$ cat config.mk
export PLATFORM = ihp-sg13g2
export DESIGN_NAME = lsu_dmem_port_flat
export DESIGN_NICKNAME = d
export VERILOG_FILES = /design/src/rtl/lsu_dmem_port_if.sv /design/src/rtl/lsu_dmem_port.sv /design/src/flat_wrapper.sv
export SDC_FILE = /design/constraint.sdc
export NUM_CORES = 1
export LEC_CHECK = 0
export BUFFER_PORTS_ARGS = -buffer_cell sg13g2_buf_2
export CAP_MARGIN = 20
export CORE_ASPECT_RATIO = 0.9
export CORE_UTILIZATION = 51
export CTS_BUF_LIST = sg13g2_buf_4 sg13g2_buf_8 sg13g2_buf_16
export DETAILED_ROUTE_END_ITERATION = 10
export PLACE_DENSITY = 0.83
export SETUP_SLACK_MARGIN = 0.1
export SLEW_MARGIN = 20
export SYNTH_ARGS = -nofsm -noshare
export SYNTH_HDL_FRONTEND = slang
export SYNTH_SLANG_ARGS = --single-unit
$ cat constraint.sdc
create_clock -name clk -period 2.4 [get_ports clk]
set_input_delay 0.12 -clock clk [delete_from_list [all_inputs] [get_ports clk]]
set_output_delay 0.12 -clock clk [all_outputs]
set_load 0.05 [all_outputs]
$ cat src/rtl/lsu_dmem_port_if.sv
`default_nettype none
// ============================================================================
// Module      : lsu_dmem_port_if
// Description : Data-memory request bus between the load/store unit and the
//               data memory. Req/gnt handshake for the address phase, then an
//               rvalid-qualified read data phase.
//               master : LSU side  (drives req/we/addr/wdata/wstrb)
//               slave  : memory side (drives gnt/rvalid/rdata)
// Revision    : 1.0 - initial release
// ============================================================================
interface lsu_dmem_port_if #(
    parameter int ADDR_W = 32
);
    logic              dmem_req;
    logic              dmem_we;
    logic [ADDR_W-1:0] dmem_addr;
    logic [31:0]       dmem_wdata;
    logic [3:0]        dmem_wstrb;
    logic              dmem_gnt;
    logic              dmem_rvalid;
    logic [31:0]       dmem_rdata;

    modport master (
        output dmem_req, dmem_we, dmem_addr, dmem_wdata, dmem_wstrb,
        input  dmem_gnt, dmem_rvalid, dmem_rdata
    );

    modport slave (
        input  dmem_req, dmem_we, dmem_addr, dmem_wdata, dmem_wstrb,
        output dmem_gnt, dmem_rvalid, dmem_rdata
    );
endinterface
`default_nettype wire

$ cat src/rtl/lsu_dmem_port.sv
`default_nettype none
// ============================================================================
// Module      : lsu_dmem_port
// Description : Responder side of the decode-stage memory stall handshake.
//               Accepts loads (op 0000011) and stores (op 0100011) from
//               decode, runs one access on the data-memory bus, and returns a
//               one-cycle completion pulse. Performs byte-lane steering,
//               write-strobe generation and load sign/zero extension.
// Ports       : clk, reset (async, active-high)
//               op/funct3/addr/store_data   - instruction from decode
//               mem_read_data_valid         - load complete pulse
//               mem_write_ready             - store complete pulse
//               load_data                   - formatted load result (held)
//               misaligned                  - misalignment trap pulse
//               dmem                        - data-memory bus (master)
// Options     : LSU_MISALIGN_TRAP_EN - when defined, misaligned halfword/word
//               accesses complete immediately with misaligned=1 and never
//               reach memory; otherwise low address bits are truncated.
// Revision    : 1.0 - initial release
// ============================================================================
module lsu_dmem_port #(
    parameter int ADDR_W = 32
) (
    input  wire logic              clk,
    input  wire logic              reset,
    input  wire logic [6:0]        op,
    input  wire logic [2:0]        funct3,
    input  wire logic [ADDR_W-1:0] addr,
    input  wire logic [31:0]       store_data,
    output logic                   mem_read_data_valid,
    output logic                   mem_write_ready,
    output logic [31:0]            load_data,
    output logic                   misaligned,
    lsu_dmem_port_if.master        dmem
);

    localparam logic [6:0] c_OP_LOAD  = 7'b0000011;
    localparam logic [6:0] c_OP_STORE = 7'b0100011;

    localparam logic [1:0] c_SZ_BYTE = 2'd0;
    localparam logic [1:0] c_SZ_HALF = 2'd1;
    localparam logic [1:0] c_SZ_WORD = 2'd2;

    localparam logic [2:0] c_IDLE    = 3'd0;
    localparam logic [2:0] c_REQ     = 3'd1;
    localparam logic [2:0] c_WAIT_R  = 3'd2;
    localparam logic [2:0] c_LD_DONE = 3'd3;
    localparam logic [2:0] c_ST_DONE = 3'd4;

    logic [2:0]        r_state;
    logic [2:0]        w_next_state;

    logic              r_is_store;
    logic [2:0]        r_funct3;
    logic [1:0]        r_byte_off;
    logic [ADDR_W-1:0] r_word_addr;
    logic [31:0]       r_wdata;
    logic [3:0]        r_wstrb;
    logic [31:0]       r_load_data;

    logic              w_is_load;
    logic              w_is_store;
    logic              w_issue;
    logic [1:0]        w_size;
    logic [3:0]        w_wstrb;
    logic [31:0]       w_wdata;
    logic [1:0]        w_ld_size;
    logic [7:0]        w_ld_byte;
    logic [15:0]       w_ld_half;
    logic [31:0]       w_load_fmt;
    logic              w_trap;

    assign w_is_load  = (op == c_OP_LOAD);
    assign w_is_store = (op == c_OP_STORE);
    assign w_issue    = w_is_load | w_is_store;

    // Access size of the incoming instruction. Stores only recognise SB/SH,
    // everything else is a full word; loads use funct3[2] as the unsigned
    // flag so only the low two bits pick the size.
    always_comb begin
        w_size = c_SZ_WORD;
        if (w_is_store) begin
            case (funct3)
                3'b000:  w_size = c_SZ_BYTE;
                3'b001:  w_size = c_SZ_HALF;
                default: w_size = c_SZ_WORD;
            endcase
        end else begin
            case (funct3[1:0])
                2'b00:   w_size = c_SZ_BYTE;
                2'b01:   w_size = c_SZ_HALF;
                default: w_size = c_SZ_WORD;
            endcase
        end
    end

    // Store data is replicated across all lanes so the strobe alone selects
    // the destination bytes.
    always_comb begin
        w_wstrb = 4'b1111;
        w_wdata = store_data;
        case (w_size)
            c_SZ_BYTE: begin
                w_wstrb = 4'b0001 << addr[1:0];
                w_wdata = {4{store_data[7:0]}};
            end
            c_SZ_HALF: begin
                w_wstrb = addr[1] ? 4'b1100 : 4'b0011;
                w_wdata = {2{store_data[15:0]}};
            end
            default: begin
                w_wstrb = 4'b1111;
                w_wdata = store_data;
            end
        endcase
    end

    // Load formatting works from the captured offset/funct3 so it stays
    // correct however long the memory takes to return data.
    assign w_ld_size = r_funct3[1:0];

    always_comb begin
        w_ld_byte = dmem.dmem_rdata[7:0];
        case (r_byte_off)
            2'd0:    w_ld_byte = dmem.dmem_rdata[7:0];
            2'd1:    w_ld_byte = dmem.dmem_rdata[15:8];
            2'd2:    w_ld_byte = dmem.dmem_rdata[23:16];
            default: w_ld_byte = dmem.dmem_rdata[31:24];
        endcase
        w_ld_half = r_byte_off[1] ? dmem.dmem_rdata[31:16] : dmem.dmem_rdata[15:0];
        case (w_ld_size)
            2'b00:   w_load_fmt = {{24{w_ld_byte[7] & ~r_funct3[2]}}, w_ld_byte};
            2'b01:   w_load_fmt = {{16{w_ld_half[15] & ~r_funct3[2]}}, w_ld_half};
            default: w_load_fmt = dmem.dmem_rdata;
        endcase
    end

`ifdef LSU_MISALIGN_TRAP_EN
    logic r_misaligned;

    always_comb begin
        w_trap = 1'b0;
        case (w_size)
            c_SZ_HALF: w_trap = w_issue & addr[0];
            c_SZ_WORD: w_trap = w_issue & (addr[1:0] != 2'b00);
            default:   w_trap = 1'b0;
        endcase
    end

    assign misaligned = r_misaligned & ((r_state == c_LD_DONE) | (r_state == c_ST_DONE));
`else
    assign w_trap     = 1'b0;
    assign misaligned = 1'b0;
`endif

    always_ff @(posedge clk or posedge reset) begin
        if (reset) begin
            r_state <= c_IDLE;
        end else begin
            r_state <= w_next_state;
        end
    end

    always_comb begin
        w_next_state = r_state;
        case (r_state)
            c_IDLE: begin
                if (w_issue) begin
                    // A trapped access completes without touching memory.
                    if (w_trap) begin
                        w_next_state = w_is_store ? c_ST_DONE : c_LD_DONE;
                    end else begin
                        w_next_state = c_REQ;
                    end
                end
            end
            c_REQ: begin
                if (dmem.dmem_gnt) begin
                    w_next_state = r_is_store ? c_ST_DONE : c_WAIT_R;
                end
            end
            c_WAIT_R: begin
                if (dmem.dmem_rvalid) begin
                    w_next_state = c_LD_DONE;
                end
            end
            c_LD_DONE: w_next_state = c_IDLE;
            c_ST_DONE: w_next_state = c_IDLE;
            default:   w_next_state = c_IDLE;
        endcase
    end

    always_ff @(posedge clk or posedge reset) begin
        if (reset) begin
            r_is_store  <= 1'b0;
            r_funct3    <= 3'b000;
            r_byte_off  <= 2'b00;
            r_word_addr <= '0;
            r_wdata     <= 32'h0;
            r_wstrb     <= 4'h0;
            r_load_data <= 32'h0;
`ifdef LSU_MISALIGN_TRAP_EN
            r_misaligned <= 1'b0;
`endif
        end else begin
            if ((r_state == c_IDLE) && w_issue) begin
                r_is_store  <= w_is_store;
                r_funct3    <= funct3;
                r_byte_off  <= addr[1:0];
                r_word_addr <= {addr[ADDR_W-1:2], 2'b00};
                r_wdata     <= w_wdata;
                r_wstrb     <= w_wstrb;
`ifdef LSU_MISALIGN_TRAP_EN
                r_misaligned <= w_trap;
                if (w_trap && w_is_load) begin
                    r_load_data <= 32'h0;
                end
`endif
            end
            if ((r_state == c_WAIT_R) && dmem.dmem_rvalid) begin
                r_load_data <= w_load_fmt;
            end
        end
    end

    // Bus control and completion pulses decode straight from state so that
    // an asynchronous reset removes them immediately.
    assign dmem.dmem_req   = (r_state == c_REQ);
    assign dmem.dmem_we    = (r_state == c_REQ) & r_is_store;
    assign dmem.dmem_addr  = r_word_addr;
    assign dmem.dmem_wdata = r_wdata;
    assign dmem.dmem_wstrb = r_wstrb;

    assign mem_read_data_valid = (r_state == c_LD_DONE);
    assign mem_write_ready     = (r_state == c_ST_DONE);
    assign load_data           = r_load_data;

endmodule
`default_nettype wire
$ cat src/flat_wrapper.sv
// flat-port wrapper written by rule: the top's interface ports become plain ports
module lsu_dmem_port_flat 
#(
    parameter int ADDR_W = 32
)
  (clk, reset, op, funct3, addr, store_data, mem_read_data_valid, mem_write_ready, load_data, misaligned, dmem_dmem_req, dmem_dmem_we, dmem_dmem_addr, dmem_dmem_wdata, dmem_dmem_wstrb, dmem_dmem_gnt, dmem_dmem_rvalid, dmem_dmem_rdata);
  lsu_dmem_port_if #(.ADDR_W(ADDR_W)) dmem_i ();
  input  wire logic clk;
  input  wire logic reset;
  input  wire logic [6:0] op;
  input  wire logic [2:0] funct3;
  input  wire logic [ADDR_W-1:0] addr;
  input  wire logic [31:0] store_data;
  output logic mem_read_data_valid;
  output logic mem_write_ready;
  output logic [31:0] load_data;
  output logic misaligned;
  output wire logic [$bits(dmem_i.dmem_req)-1:0] dmem_dmem_req;
  output wire logic [$bits(dmem_i.dmem_we)-1:0] dmem_dmem_we;
  output wire logic [$bits(dmem_i.dmem_addr)-1:0] dmem_dmem_addr;
  output wire logic [$bits(dmem_i.dmem_wdata)-1:0] dmem_dmem_wdata;
  output wire logic [$bits(dmem_i.dmem_wstrb)-1:0] dmem_dmem_wstrb;
  input wire logic [$bits(dmem_i.dmem_gnt)-1:0] dmem_dmem_gnt;
  input wire logic [$bits(dmem_i.dmem_rvalid)-1:0] dmem_dmem_rvalid;
  input wire logic [$bits(dmem_i.dmem_rdata)-1:0] dmem_dmem_rdata;
  assign dmem_dmem_req = dmem_i.dmem_req;
  assign dmem_dmem_we = dmem_i.dmem_we;
  assign dmem_dmem_addr = dmem_i.dmem_addr;
  assign dmem_dmem_wdata = dmem_i.dmem_wdata;
  assign dmem_dmem_wstrb = dmem_i.dmem_wstrb;
  assign dmem_i.dmem_gnt = dmem_dmem_gnt;
  assign dmem_i.dmem_rvalid = dmem_dmem_rvalid;
  assign dmem_i.dmem_rdata = dmem_dmem_rdata;
  lsu_dmem_port #(.ADDR_W(ADDR_W)) u_core (.clk(clk), .reset(reset), .op(op), .funct3(funct3), .addr(addr), .store_data(store_data), .mem_read_data_valid(mem_read_data_valid), .mem_write_ready(mem_write_ready), .load_data(load_data), .misaligned(misaligned), .dmem(dmem_i));
endmodule
==> results of run 1 <==
==> flip-flops by register name, indices dropped and copies added (netlist names) <==
register                cells
u_core.dmem.dmem_wdata     32
u_core.load_data           32
u_core.dmem.dmem_addr      30
u_core.dmem.dmem_wstrb      4
u_core.r_funct3             3
u_core.r_state              3
u_core.r_byte_off           2
u_core.r_is_store           1
==> synth_stat cells (all sizes together) <==
cell	instances
dfrbpq	107
mux2	77
inv	55
a22oi	49
a21oi	48
buf	40
nand2b	19
nor2b	12
nand2	11
a221oi	10
nand3b	8
nor3	8
o21ai	6
and2	4
a21o	3
or2	3
and3	2
nand4	2
nor4	2
and4	1
nand3	1
nor2	1
or3	1
tielo	1
==> per-stage QoR <==
| stage | utilization | total power [mW] | hold WS (ns) | cell area [sq um] |
|---|---|---|---|---|
| after global routing | 0.6848 | 7.591 | 0.0009769 | 12260 |
| final | 0.6848 | 7.320 | 0.01421 | 12260 |
| after detailed placement | 0.6277 | 5.811 | 0.2870 | 11240 |
| after CTS | 0.6793 | 7.339 | 0.0002230 | 12160 |
| after floorplan | - | 5.067 | 0.2065 | 9511 |
| after global placement | 0.6277 | 5.746 | 0.2826 | 11240 |
==> cell type report <==
cell class | instances | area [sq um]
Fill cell | 780 | 5643
Sequential cell | 107 | 5242
Multi-Input combinational cell | 268 | 3337
Timing Repair Buffer | 284 | 2584
Clock buffer | 17 | 749.3
Inverter | 55 | 299.4
Clock inverter | 5 | 27.22
Tie cell | 3 | 21.77
==> placed cells by master, fill, tap and decap left out, drive strengths merged <==
master and n:
buf 286, dfrbpq 107, mux2 77, inv 60, a22oi 49, a21oi 48
nand2b 19, dlygate4sd3 15, nor2b 12, nand2 11, a221oi 10, nor3 8
nand3b 8, o21ai 6, and2 4, or2 3, a21o 3, tielo 3
nand4 2, and3 2, nor4 2, nand3 1, or3 1, and4 1
nor2 1
==> critical path: stages (launching register included) <==
cell	delay (ns)
dfrbpq_1	0.24
nor2b_1	0.14
nand3_1	0.30
a221oi_1	0.51
a22oi_1	0.16
==> layer usage <==
layer | up-vias | part of all wire | GRT usage
Metal1 | 2263 | - | -
Metal4 | 0 | 0.027 | 0.002921
Metal2 | 2105 | 0.52 | 0.2497
Metal5 | - | 0 | 0
Metal3 | 114 | 0.45 | 0.1629
==> how the worst min path moves through the flow <==
stage	cells past startpoint	startpoint	to
floorplan	1	dmem_dmem_gnt	u_core.r_state[2]$_DFFE_PP0P_
global placement	2	u_core.dmem.dmem_wdata[21]$_DFFE_PP0P_	u_core.dmem.dmem_wdata[21]$_DFFE_PP0P_
detailed placement	2	u_core.dmem.dmem_wstrb[2]$_DFFE_PP0P_	u_core.dmem.dmem_wstrb[2]$_DFFE_PP0P_
CTS	2	addr[10]	u_core.dmem.dmem_addr[10]$_DFFE_PP0P_
global route	2	addr[19]	u_core.dmem.dmem_addr[19]$_DFFE_PP0P_
finish	3	store_data[17]	u_core.dmem.dmem_wdata[17]$_DFFE_PP0P_
==> power by group through the flow <==
stage	combinational, mW	sequential, mW	clock (mW)
final	2.34	3.47	1.51
after global routing	2.48	3.52	1.59
after CTS	2.34	3.47	1.53
after detailed placement	2.33	3.48	0
after global placement	2.27	3.48	0
after floorplan	0.727	4.34	0
==> what timing repair did <==
item	CTS	global route
hold buffers	9	6
hold endpoints to repair	9	6
setup buffers	0	0
==> kinds of logic (layout without fill, tap and decap cells) <==
logic type	after synthesis	count (layout)	share of synthesized area
DFF	107	107	0.5521
and+or+nand+nor	75	75	0.07606
muxes	77	77	0.1471
buffers and inverters	95	361	0.09593
other	1	3	0.0007644
AOI/OAI and AO/OA	116	116	0.1280
==> results by group, run 1 <==
Status
  • Outcome: complete, but fails checks
  • Failing checks: fanout limit

STA
  • Final Max Tran Viols: 0
  • Worst slew pin tran: 0.6057 ns
  • Clock period minus worst slack: 1.503 ns
  • Max-fanout violation count: 1
  • Max-slew headroom: 0.7584
  • Final period util: 0.6263
  • Fin. Hold Viols: 0
  • Setup TNS: 0 ns
  • Setup violations, final: 0
  • Unrepaired setup endpoints after global routing: no
  • Final setup margin: 0.8968 ns
  • Final Skew: 0.004139 ns
  • Fmax: 665.2 MHz

Setup path
  • Worst Reg2Reg Path Length in Cells: 4
  • Worst EP arrival: 1.64 ns
  • Worst flop-to-flop path endpoint: u_core.load_data[9]$_DFFE_PP0P_
  • Crit. End Element: register
  • Startpoint types: register
  • R2R setup slack: 0.90 ns
  • Worst Path Max Fanout: 8
  • Crit path launch: u_core.r_state[1]$_DFFE_PP0P_
  • CP Class: register to register
  • WP data required: 2.54 ns
  • Worst r2r src: u_core.r_state[1]$_DFFE_PP0P_
  • CP endpoint: u_core.load_data[9]$_DFFE_PP0P_

Place
  • Placed cell count: 702
  • Port Buf Inserts: 211
  • Gpl congestion: 0.5764
  • DP HPWL: 18.25 mm
  • Place WS: 0.7767 ns

CTS
  • CTS clk-pin slew, worst paths: 0.03 ns
  • CTS tree: done
  • Num CTS Buffers: 17
  • Clk root buf: buf_8
  • Clock latency on the worst-skew pair: 0.29 ns
  • H-tree levels: 4
  • Clock Sinks: 107
  • Post-cts resize count: 0
  • Clock tree buffer depth: 2

Route
  • Via count: 4482
  • Routed wl Metal3: 10.20 mm
  • Total Wirelength: 22.56 mm
  • Initial DRC Count: 228
  • Metal4 WL: 620 um
  • DR WL/cell: 30.52 um
  • First-pass iteration count of the detailed router: 5
  • Metal2 wire length: 11.74 mm
  • Detail Route Antenna Nets: 0
  • # DRC: 0
  • Vias per cell: 6.065

Synthesis
  • Post-synthesis register bit count: 107
  • Synth cell types: 30
  • Mean post-synth cell area: 20.16 sq um
  • Cell taking the most area after synthesis: dfrbpq_1
  • Count of warnings emitted by yosys: 1
  • Synthesized instance count: 471
  • Seq/Total Area, Yosys: 0.5521
  • Netlist Area Pre-Place: 0.009497 sq mm
  • Synth area leaders: dfrbpq_1 (55%), mux2_1 (15%), a22oi_1 (5.6%)
  • Top cell type's share of synthesized area: 0.5521

GRT
  • Overflow left after global routing: 0
  • Global-route wire length before repair: 33.80 mm
  • Initial antenna violation count: 0
  • Pin count of the biggest net entering global routing: 17
  • Number of global-route vias before repair: 4699
  • Gr usage total: 0.1015

Final layout
  • Share of cells above drive strength 1: 0.3153
  • N_diodes: 0
  • Final net count: 846
  • Finished Layout Cells: 739
  • Area Overhead vs Synth: 29.10%

Pwr
  • Comb pwr share: 0.320
  • Part of the power in registers: 0.474
  • VDD IR max: 6864 uV
  • Leakage power: 461.1 nW
  • Pwr dens: 597.1 mW/mm^2
  • Clock power frac: 0.206
  • Psw: 2.325 mW
  • Internal Pwr Total: 4.995 mW
  • Sw Share: 0.3176

Die
  • Total die area: 0.02941 sq mm
  • Core area: 0.01790 sq mm
  • Die Wd: 178.8 um
  • Initial Util: 0.5305
  • Die Y: 164.5 um
  • Well Taps: 0
  • I/O pin cnt: 215
  • # rows: 33

Run
  • Max Cap Viol: 0

Min path
  • Worst Hold Class: input port to register
No activity file was read; power rests on OpenSTA's default activity.
==> run 2: changes to the inputs <==
--- a/config.mk
+++ b/config.mk
@@ -5,13 +5,14 @@
 export SDC_FILE = /design/constraint.sdc
 export NUM_CORES = 1
 export LEC_CHECK = 0
+export ABC_AREA = 1
 export BUFFER_PORTS_ARGS = -buffer_cell sg13g2_buf_2
 export CAP_MARGIN = 20
 export CORE_ASPECT_RATIO = 0.9
-export CORE_UTILIZATION = 51
+export CORE_UTILIZATION = 46
 export CTS_BUF_LIST = sg13g2_buf_4 sg13g2_buf_8 sg13g2_buf_16
 export DETAILED_ROUTE_END_ITERATION = 10
-export PLACE_DENSITY = 0.83
+export PLACE_DENSITY = 0.78
 export SETUP_SLACK_MARGIN = 0.1
 export SLEW_MARGIN = 20
 export SYNTH_ARGS = -nofsm -noshare
==> constraint.sdc (replaced) <==
create_clock -name clk -period 1.3 [get_ports clk]
set_input_delay 0.065 -clock clk [delete_from_list [all_inputs] [get_ports clk]]
set_output_delay 0.065 -clock clk [all_outputs]
set_load 0.05 [all_outputs]
==> results by group, run 2 <==
Status
  • Outcome: complete, but fails checks
  • Failing checks: fanout limit

Place
  • DP HPWL: 19.29 mm
  • Port Buf Inserts: 211
  • Placed cell count: 799
  • Gpl congestion: 0.5970
  • Place WS: 0.1127 ns

Synthesis
  • Synth cell count leaders: nand2_1 (109), dfrbpq_1 (107), inv_1 (63)
  • Count of warnings emitted by yosys: 1
  • Synth area leaders: dfrbpq_1 (54%), nand2_1 (8.2%), mux2_1 (7.1%)
  • Count leader, synth: nand2_1
  • Synth cell types: 29
  • Top cell type's share of synthesized area: 0.5426
  • Seq/Total Area, Yosys: 0.5426
  • Mux contribution to synthesized area: 0.07137
  • Netlist Area Pre-Place: 0.009662 sq mm
  • Compound-gate portion of the synthesized area: 0.1005
  • Largest family of logic cells by synthesized area: simple AND/OR/NAND/NOR gates
  • Post-synthesis register bit count: 107
  • Commonest register cell after synthesis: dfrbpq_1
  • Mean post-synth cell area: 17.44 sq um
  • Synthesized instance count: 554
  • Xor/xnor cell area share of the yosys netlist: 0
  • Simple-gate share of the synthesized area: 0.1771
  • Cell taking the most area after synthesis: dfrbpq_1

CTS
  • Clock tree buffer depth: 2
  • Num CTS Buffers: 17
  • H-tree levels: 4
  • Clock latency on the worst-skew pair: 0.30 ns
  • CTS clk-pin slew, worst paths: 0.03 ns
  • Clk root buf: buf_8
  • Clock Sinks: 107
  • CTS tree: done

GRT
  • Pin count of the biggest net entering global routing: 17
  • Initial antenna violation count: 0
  • GR Util Metal3: 0.1653
  • Overflow left after global routing: 0
  • GR Layer Usage Metal4: 0.001150
  • Gr usage total: 0.1036
  • Metal2 GRT Util: 0.2607
  • Gr busiest metal: Metal2
  • Number of global-route vias before repair: 5328
  • Global-route wire length before repair: 37.89 mm

Final layout
  • Post-layout util: 0.6438
  • Commonest non-fill, non-tap cell in the layout: buf_2
  • Most frequent cells in the layout: buf_2 (223), nand2_1 (108), dfrbpq_1 (106)
  • Share of cells above drive strength 1: 0.3012
  • Area Overhead vs Synth: 37.97%
  • Finished Layout Cells: 883
  • Filler cell count: 966
  • N_diodes: 0
  • Final net count: 990

Setup path
  • R2R setup slack: 0.18 ns
  • Top delay family on crit path: buffers and inverters
  • Worst Path Max Fanout: 8
  • CP Class: register to register
  • CP Cell Sequence: nor3_2 -> nand2_2 -> buf_2 -> buf_1 -> a21oi_1 -> a22oi_1
  • Startpoint types: register
  • Worst r2r src: u_core.r_state[0]$_DFFE_PP0P_
  • Crit. End Element: register
  • Worst Reg2Reg Path Length in Cells: 6
  • Worst flop-to-flop path endpoint: u_core.dmem.dmem_wdata[19]$_DFFE_PP0P_
  • Worst path bufs/invs: 2
  • Crit-path slowest cell: dfrbpq_1
  • Critical path depth: 6
  • Crit path largest cell delay: 0.22 ns
  • WP data required: 1.47 ns
  • Worst EP arrival: 1.29 ns

Pwr
  • Total power: 14.30 mW
  • VDD IR max: 20850 uV
  • Clock power frac: 0.194
  • Psw: 4.730 mW
  • Internal Pwr Total: 9.568 mW
  • Leakage power: 578.4 nW
  • Comb pwr share: 0.336
  • Part of the power in registers: 0.469
  • Pwr dens: 1073 mW/mm^2
  • Sw Share: 0.3308

STA
  • Final Max Tran Viols: 0
  • Setup TNS: 0 ns
  • Setup violations, final: 0
  • Final setup margin: 0.1805 ns
  • Fin. Hold Viols: 0
  • Clock period minus worst slack: 1.119 ns
  • Final period util: 0.8611
  • Worst slew pin tran: 0.3664 ns
  • Final Skew: 0.005675 ns
  • Unrepaired setup endpoints after global routing: yes
  • Max-slew headroom: 0.8539
  • Max-fanout violation count: 1
  • Fmax: 893.3 MHz

Min path
  • Min-Delay Endpoint: u_core.load_data[20]$_DFFE_PP0P_
  • Hold Crit Depth: 3
  • Worst Hold Class: input port to register
  • Hold Startpoint: dmem_dmem_rdata[20]

Route
  • First-pass iteration count of the detailed router: 4
  • # DRC: 0
  • Detail Route Antenna Nets: 0
  • DR WL/cell: 28.30 um
  • Total Wirelength: 24.99 mm
  • Vias per cell: 5.820
  • Initial DRC Count: 324
  • Via count: 5139

Die
  • Initial Util: 0.4666
  • Core area: 0.02071 sq mm
  • Total die area: 0.03239 sq mm
  • Well Taps: 0
  • I/O pin cnt: 215
  • # rows: 36
  • Die Wd: 187.8 um
  • Die Y: 172.5 um

Run
  • Max Cap Viol: 0
run 2: cell count changes after synthesis, sizes merged, moves of 14 or more:
cell and delta:
nor2 +20, nand2 +103, a21oi -15, nand4 +14, a22oi -15, nand3 +16
mux2 -39
run 2: how the worst max path moves through the flow:
| stage | slack (ns) | start | endpoint |
|---|---|---|---|
| floorplan | 0.17 | u_core.r_state[0]$_DFFE_PP0P_ | u_core.r_state[2]$_DFFE_PP0P_ |
| global placement | 0.18 | u_core.r_byte_off[1]$_DFFE_PP0P_ | u_core.load_data[24]$_DFFE_PP0P_ |
| detailed placement | 0.11 | u_core.r_byte_off[1]$_DFFE_PP0P_ | u_core.load_data[21]$_DFFE_PP0P_ |
| CTS | 0.13 | u_core.r_byte_off[1]$_DFFE_PP0P_ | u_core.load_data[28]$_DFFE_PP0P_ |
| global route | 0.1 | u_core.r_state[0]$_DFFE_PP0P_ | u_core.load_data[30]$_DFFE_PP0P_ |
| finish | 0.18 | u_core.r_state[0]$_DFFE_PP0P_ | u_core.dmem.dmem_wdata[19]$_DFFE_PP0P_ |
run 2: metal layers:
metal	part of all wire	vias to the layer above	routed length, um
Metal2	0.51	2397	12650
Metal4	0.031	0	768
Metal3	0.46	164	11570
Metal1	-	2578	-
Metal5	0	-	0
run 2: power by group through the flow:
| stage | Combinational (mW) | Sequential [mW] | Clock (mW) |
|---|---|---|---|
| finish | 4.81 | 6.71 | 2.78 |
| CTS | 4.79 | 6.70 | 2.83 |
| global placement | 4.58 | 6.70 | 0 |
| global route | 5.08 | 6.81 | 2.96 |
| detailed placement | 4.68 | 6.72 | 0 |
| floorplan | 1.41 | 8.51 | 0 |
run 2: layout make-up:
class | instances | area, sq um | area share
timing repair buffer | 343 | 3487 | 0.2616
sequential | 107 | 5244 | 0.3934
clock inverter | 5 | 27.22 | 0.002042
tie | 3 | 21.77 | 0.001633
inverter | 68 | 406.4 | 0.03049
multi-input combinational | 340 | 3395 | 0.2547
clock buffer | 17 | 749.3 | 0.05621
run 2: logic make-up after synthesis:
group                  after synthesis
AOI/OAI and AO/OA                   94
buffers and inverters              106
DFF                                107
muxes                               38
other                                1
and+or+nand+nor                    208
run 2: timing repair:
action,in CTS,in global routing
endpoints found under the hold margin,63,0
endpoints found under the setup margin,0,44
resized for setup,0,9
hold buffers,62,0
setup buffers,0,0
run 2: per-stage QoR:
stage	hold WS, ns	instance area, sq um
finish	0.006355	13330
global route	0.004766	13330
CTS	0.0007484	13310
detailed placement	0.2600	11520
global placement	0.2556	11520
floorplan	0.1731	9693
run 2: worst min-delay path, delay by kind of cell:
family | cells | cell delay [ns]
buffers and inverters | 1 | 0.07
AOI/OAI and AO/OA | 2 | 0.14
==> run 3: changes to the inputs <==
==> constraint.sdc (replaced) <==
create_clock -name clk -period 0.97 [get_ports clk]
set_input_delay 0.0485 -clock clk [delete_from_list [all_inputs] [get_ports clk]]
set_output_delay 0.0485 -clock clk [all_outputs]
set_load 0.05 [all_outputs]
==> results by group, run 3 (synthesis results as in run 2) <==
GRT
  • Number of global-route vias before repair: 5629
  • Pin count of the biggest net entering global routing: 17
  • Initial antenna violation count: 0
  • GR Util Metal3: 0.1638
  • GR Layer Usage Metal4: 0
  • Global-route wire length before repair: 40.95 mm
  • Gr busiest metal: Metal2
  • Overflow left after global routing: 0
  • Gr usage total: 0.1113
  • Metal2 GRT Util: 0.3003

Die
  • Initial Util: 0.4666
  • Well Taps: 0
  • Die Y: 172.5 um
  • Die Wd: 187.8 um
  • I/O pin cnt: 215
  • Core area: 0.02071 sq mm
  • # rows: 36
  • Total die area: 0.03239 sq mm

Setup path
  • WP data required: 1.14 ns
  • Startpoint types: register
  • Worst r2r src: u_core.r_state[0]$_DFFE_PP0P_
  • Crit. End Element: register
  • CP Class: register to register
  • Worst Path Max Fanout: 5
  • Crit path launch: u_core.r_state[0]$_DFFE_PP0P_
  • Worst EP arrival: 1.26 ns

Route
  • Total Wirelength: 27.77 mm
  • Initial DRC Count: 318
  • Detail Route Antenna Nets: 0
  • # DRC: 0
  • First-pass iteration count of the detailed router: 5
  • Vias per cell: 5.657
  • Via count: 5470
  • DR WL/cell: 28.72 um

Place
  • Placed cell count: 822
  • DP HPWL: 19.70 mm
  • Placed cell areas: 0.01195 sq mm
  • Gpl congestion: 0.6050
  • Port Buf Inserts: 211

CTS
  • CTS clk-pin slew, worst paths: 0.03 ns
  • CTS tree: done
  • Clock latency on the worst-skew pair: 0.29 ns
  • Num CTS Buffers: 17
  • Clk root buf: buf_8
  • Clock Sinks: 107
  • H-tree levels: 4
  • Clock tree buffer depth: 2

Pwr
  • Internal Pwr Total: 13.63 mW
  • Total power: 20.42 mW
  • Clock power frac: 0.187
  • Part of the power in registers: 0.441
  • Leakage power: 502.6 nW
  • Pwr dens: 1336 mW/mm^2
  • Comb pwr share: 0.372
  • Psw: 6.793 mW
  • Sw Share: 0.3327
  • VDD IR max: 32190 uV

STA
  • Final setup margin: -0.1203 ns
  • Fmax: 917.2 MHz
  • Max-fanout violation count: 1
  • Max-slew headroom: 0.8801
  • Final Max Tran Viols: 0
  • Fin. Hold Viols: 0
  • Worst slew pin tran: 0.3006 ns
  • Setup violations, final: 108
  • Clock period minus worst slack: 1.090 ns
  • Final period util: 1.124
  • Unrepaired setup endpoints after global routing: yes
  • Setup TNS: -6.303 ns
  • Final Skew: 0.004193 ns

Status
  • Outcome: complete, but fails checks
  • Failing checks: fanout limit, setup timing

Min path
  • Hold Startpoint: dmem_dmem_rdata[28]
  • Worst Hold Class: input port to register

Final layout
  • N_diodes: 0
  • Share of cells above drive strength 1: 0.3919
  • Finished Layout Cells: 967
  • Commonest non-fill, non-tap cell in the layout: buf_2
  • Post-layout util: 0.7381
  • Final net count: 1064
  • Post-route cell area: 0.01528 sq mm
  • Most frequent cells in the layout: buf_2 (235), dfrbpq_1 (104), nand2_1 (94)
  • Area Overhead vs Synth: 58.18%

Run
  • Max Cap Viol: 0
run 3: power by group through the flow:
stage | clock, mW | sequential, mW | combinational (mW)
detailed placement | 0 | 9.00 | 6.56
finish | 3.82 | 9.00 | 7.60
global route | 4.04 | 9.11 | 8.02
global placement | 0 | 8.93 | 6.43
CTS | 3.88 | 8.96 | 7.34
floorplan | 0 | 11.4 | 2.02
run 3: layout make-up:
class	count	area [sq um]
fillers	843	5423
flip-flops and latches	107	5247
repair buffers	417	5133
multi-input cells	340	3636
clock buffers	17	749.3
inverters	68	413.7
clock inverters	15	81.65
tie cells	3	21.77
run 3: final timing paths:
path | cells past startpoint | to | slack (ns)
hold / removal | 3 | u_core.load_data[28]$_DFFE_PP0P_ | 0.01
hold reg to reg | 2 | u_core.load_data[3]$_DFFE_PP0P_ | 0.30
setup / recovery | 7 | u_core.dmem.dmem_addr[20]$_DFFE_PP0P_ | -0.12
setup reg to reg | 7 | u_core.dmem.dmem_addr[20]$_DFFE_PP0P_ | -0.12
max in group asynchronous | 5 | u_core.dmem.dmem_wdata[29]$_DFFE_PP0P_ | 0.21
min in group asynchronous | 3 | u_core.r_state[2]$_DFFE_PP0P_ | 0.38
run 3: repair_timing:
action,4_1_cts,5_1_grt
pin swaps,23,25
hold buffers,72,3
setup endpoints to repair,111,111
hold endpoints to repair,72,3
setup buffers,35,3
resized for setup,95,42
run 3: routing by layer:
metal	wire [um]	part of all wire	up-vias
Metal1	-	-	2734
Metal2	15370	0.55	2552
Metal3	11500	0.41	182
Metal4	877	0.032	2
Metal5	21	0.00076	-
run 3: metrics by stage:
stage / hold slack, ns / setup slack [ns]
detailed placement: 0.2417 / -0.07373
global route: 0.01214 / -0.1856
finish: 0.01198 / -0.1203
CTS: 0.0001980 / -0.05225
floorplan: 0.1566 / -0.1312
global placement: 0.2408 / -0.02347
run 3: worst max-delay path, stage by stage (launching register included):
cell,delay (ns)
dfrbpq_2,0.19
buf_1,0.08
nor3_2,0.12
nand2_2,0.15
buf_8,0.11
buf_8,0.08
buf_2,0.09
mux2_1,0.14
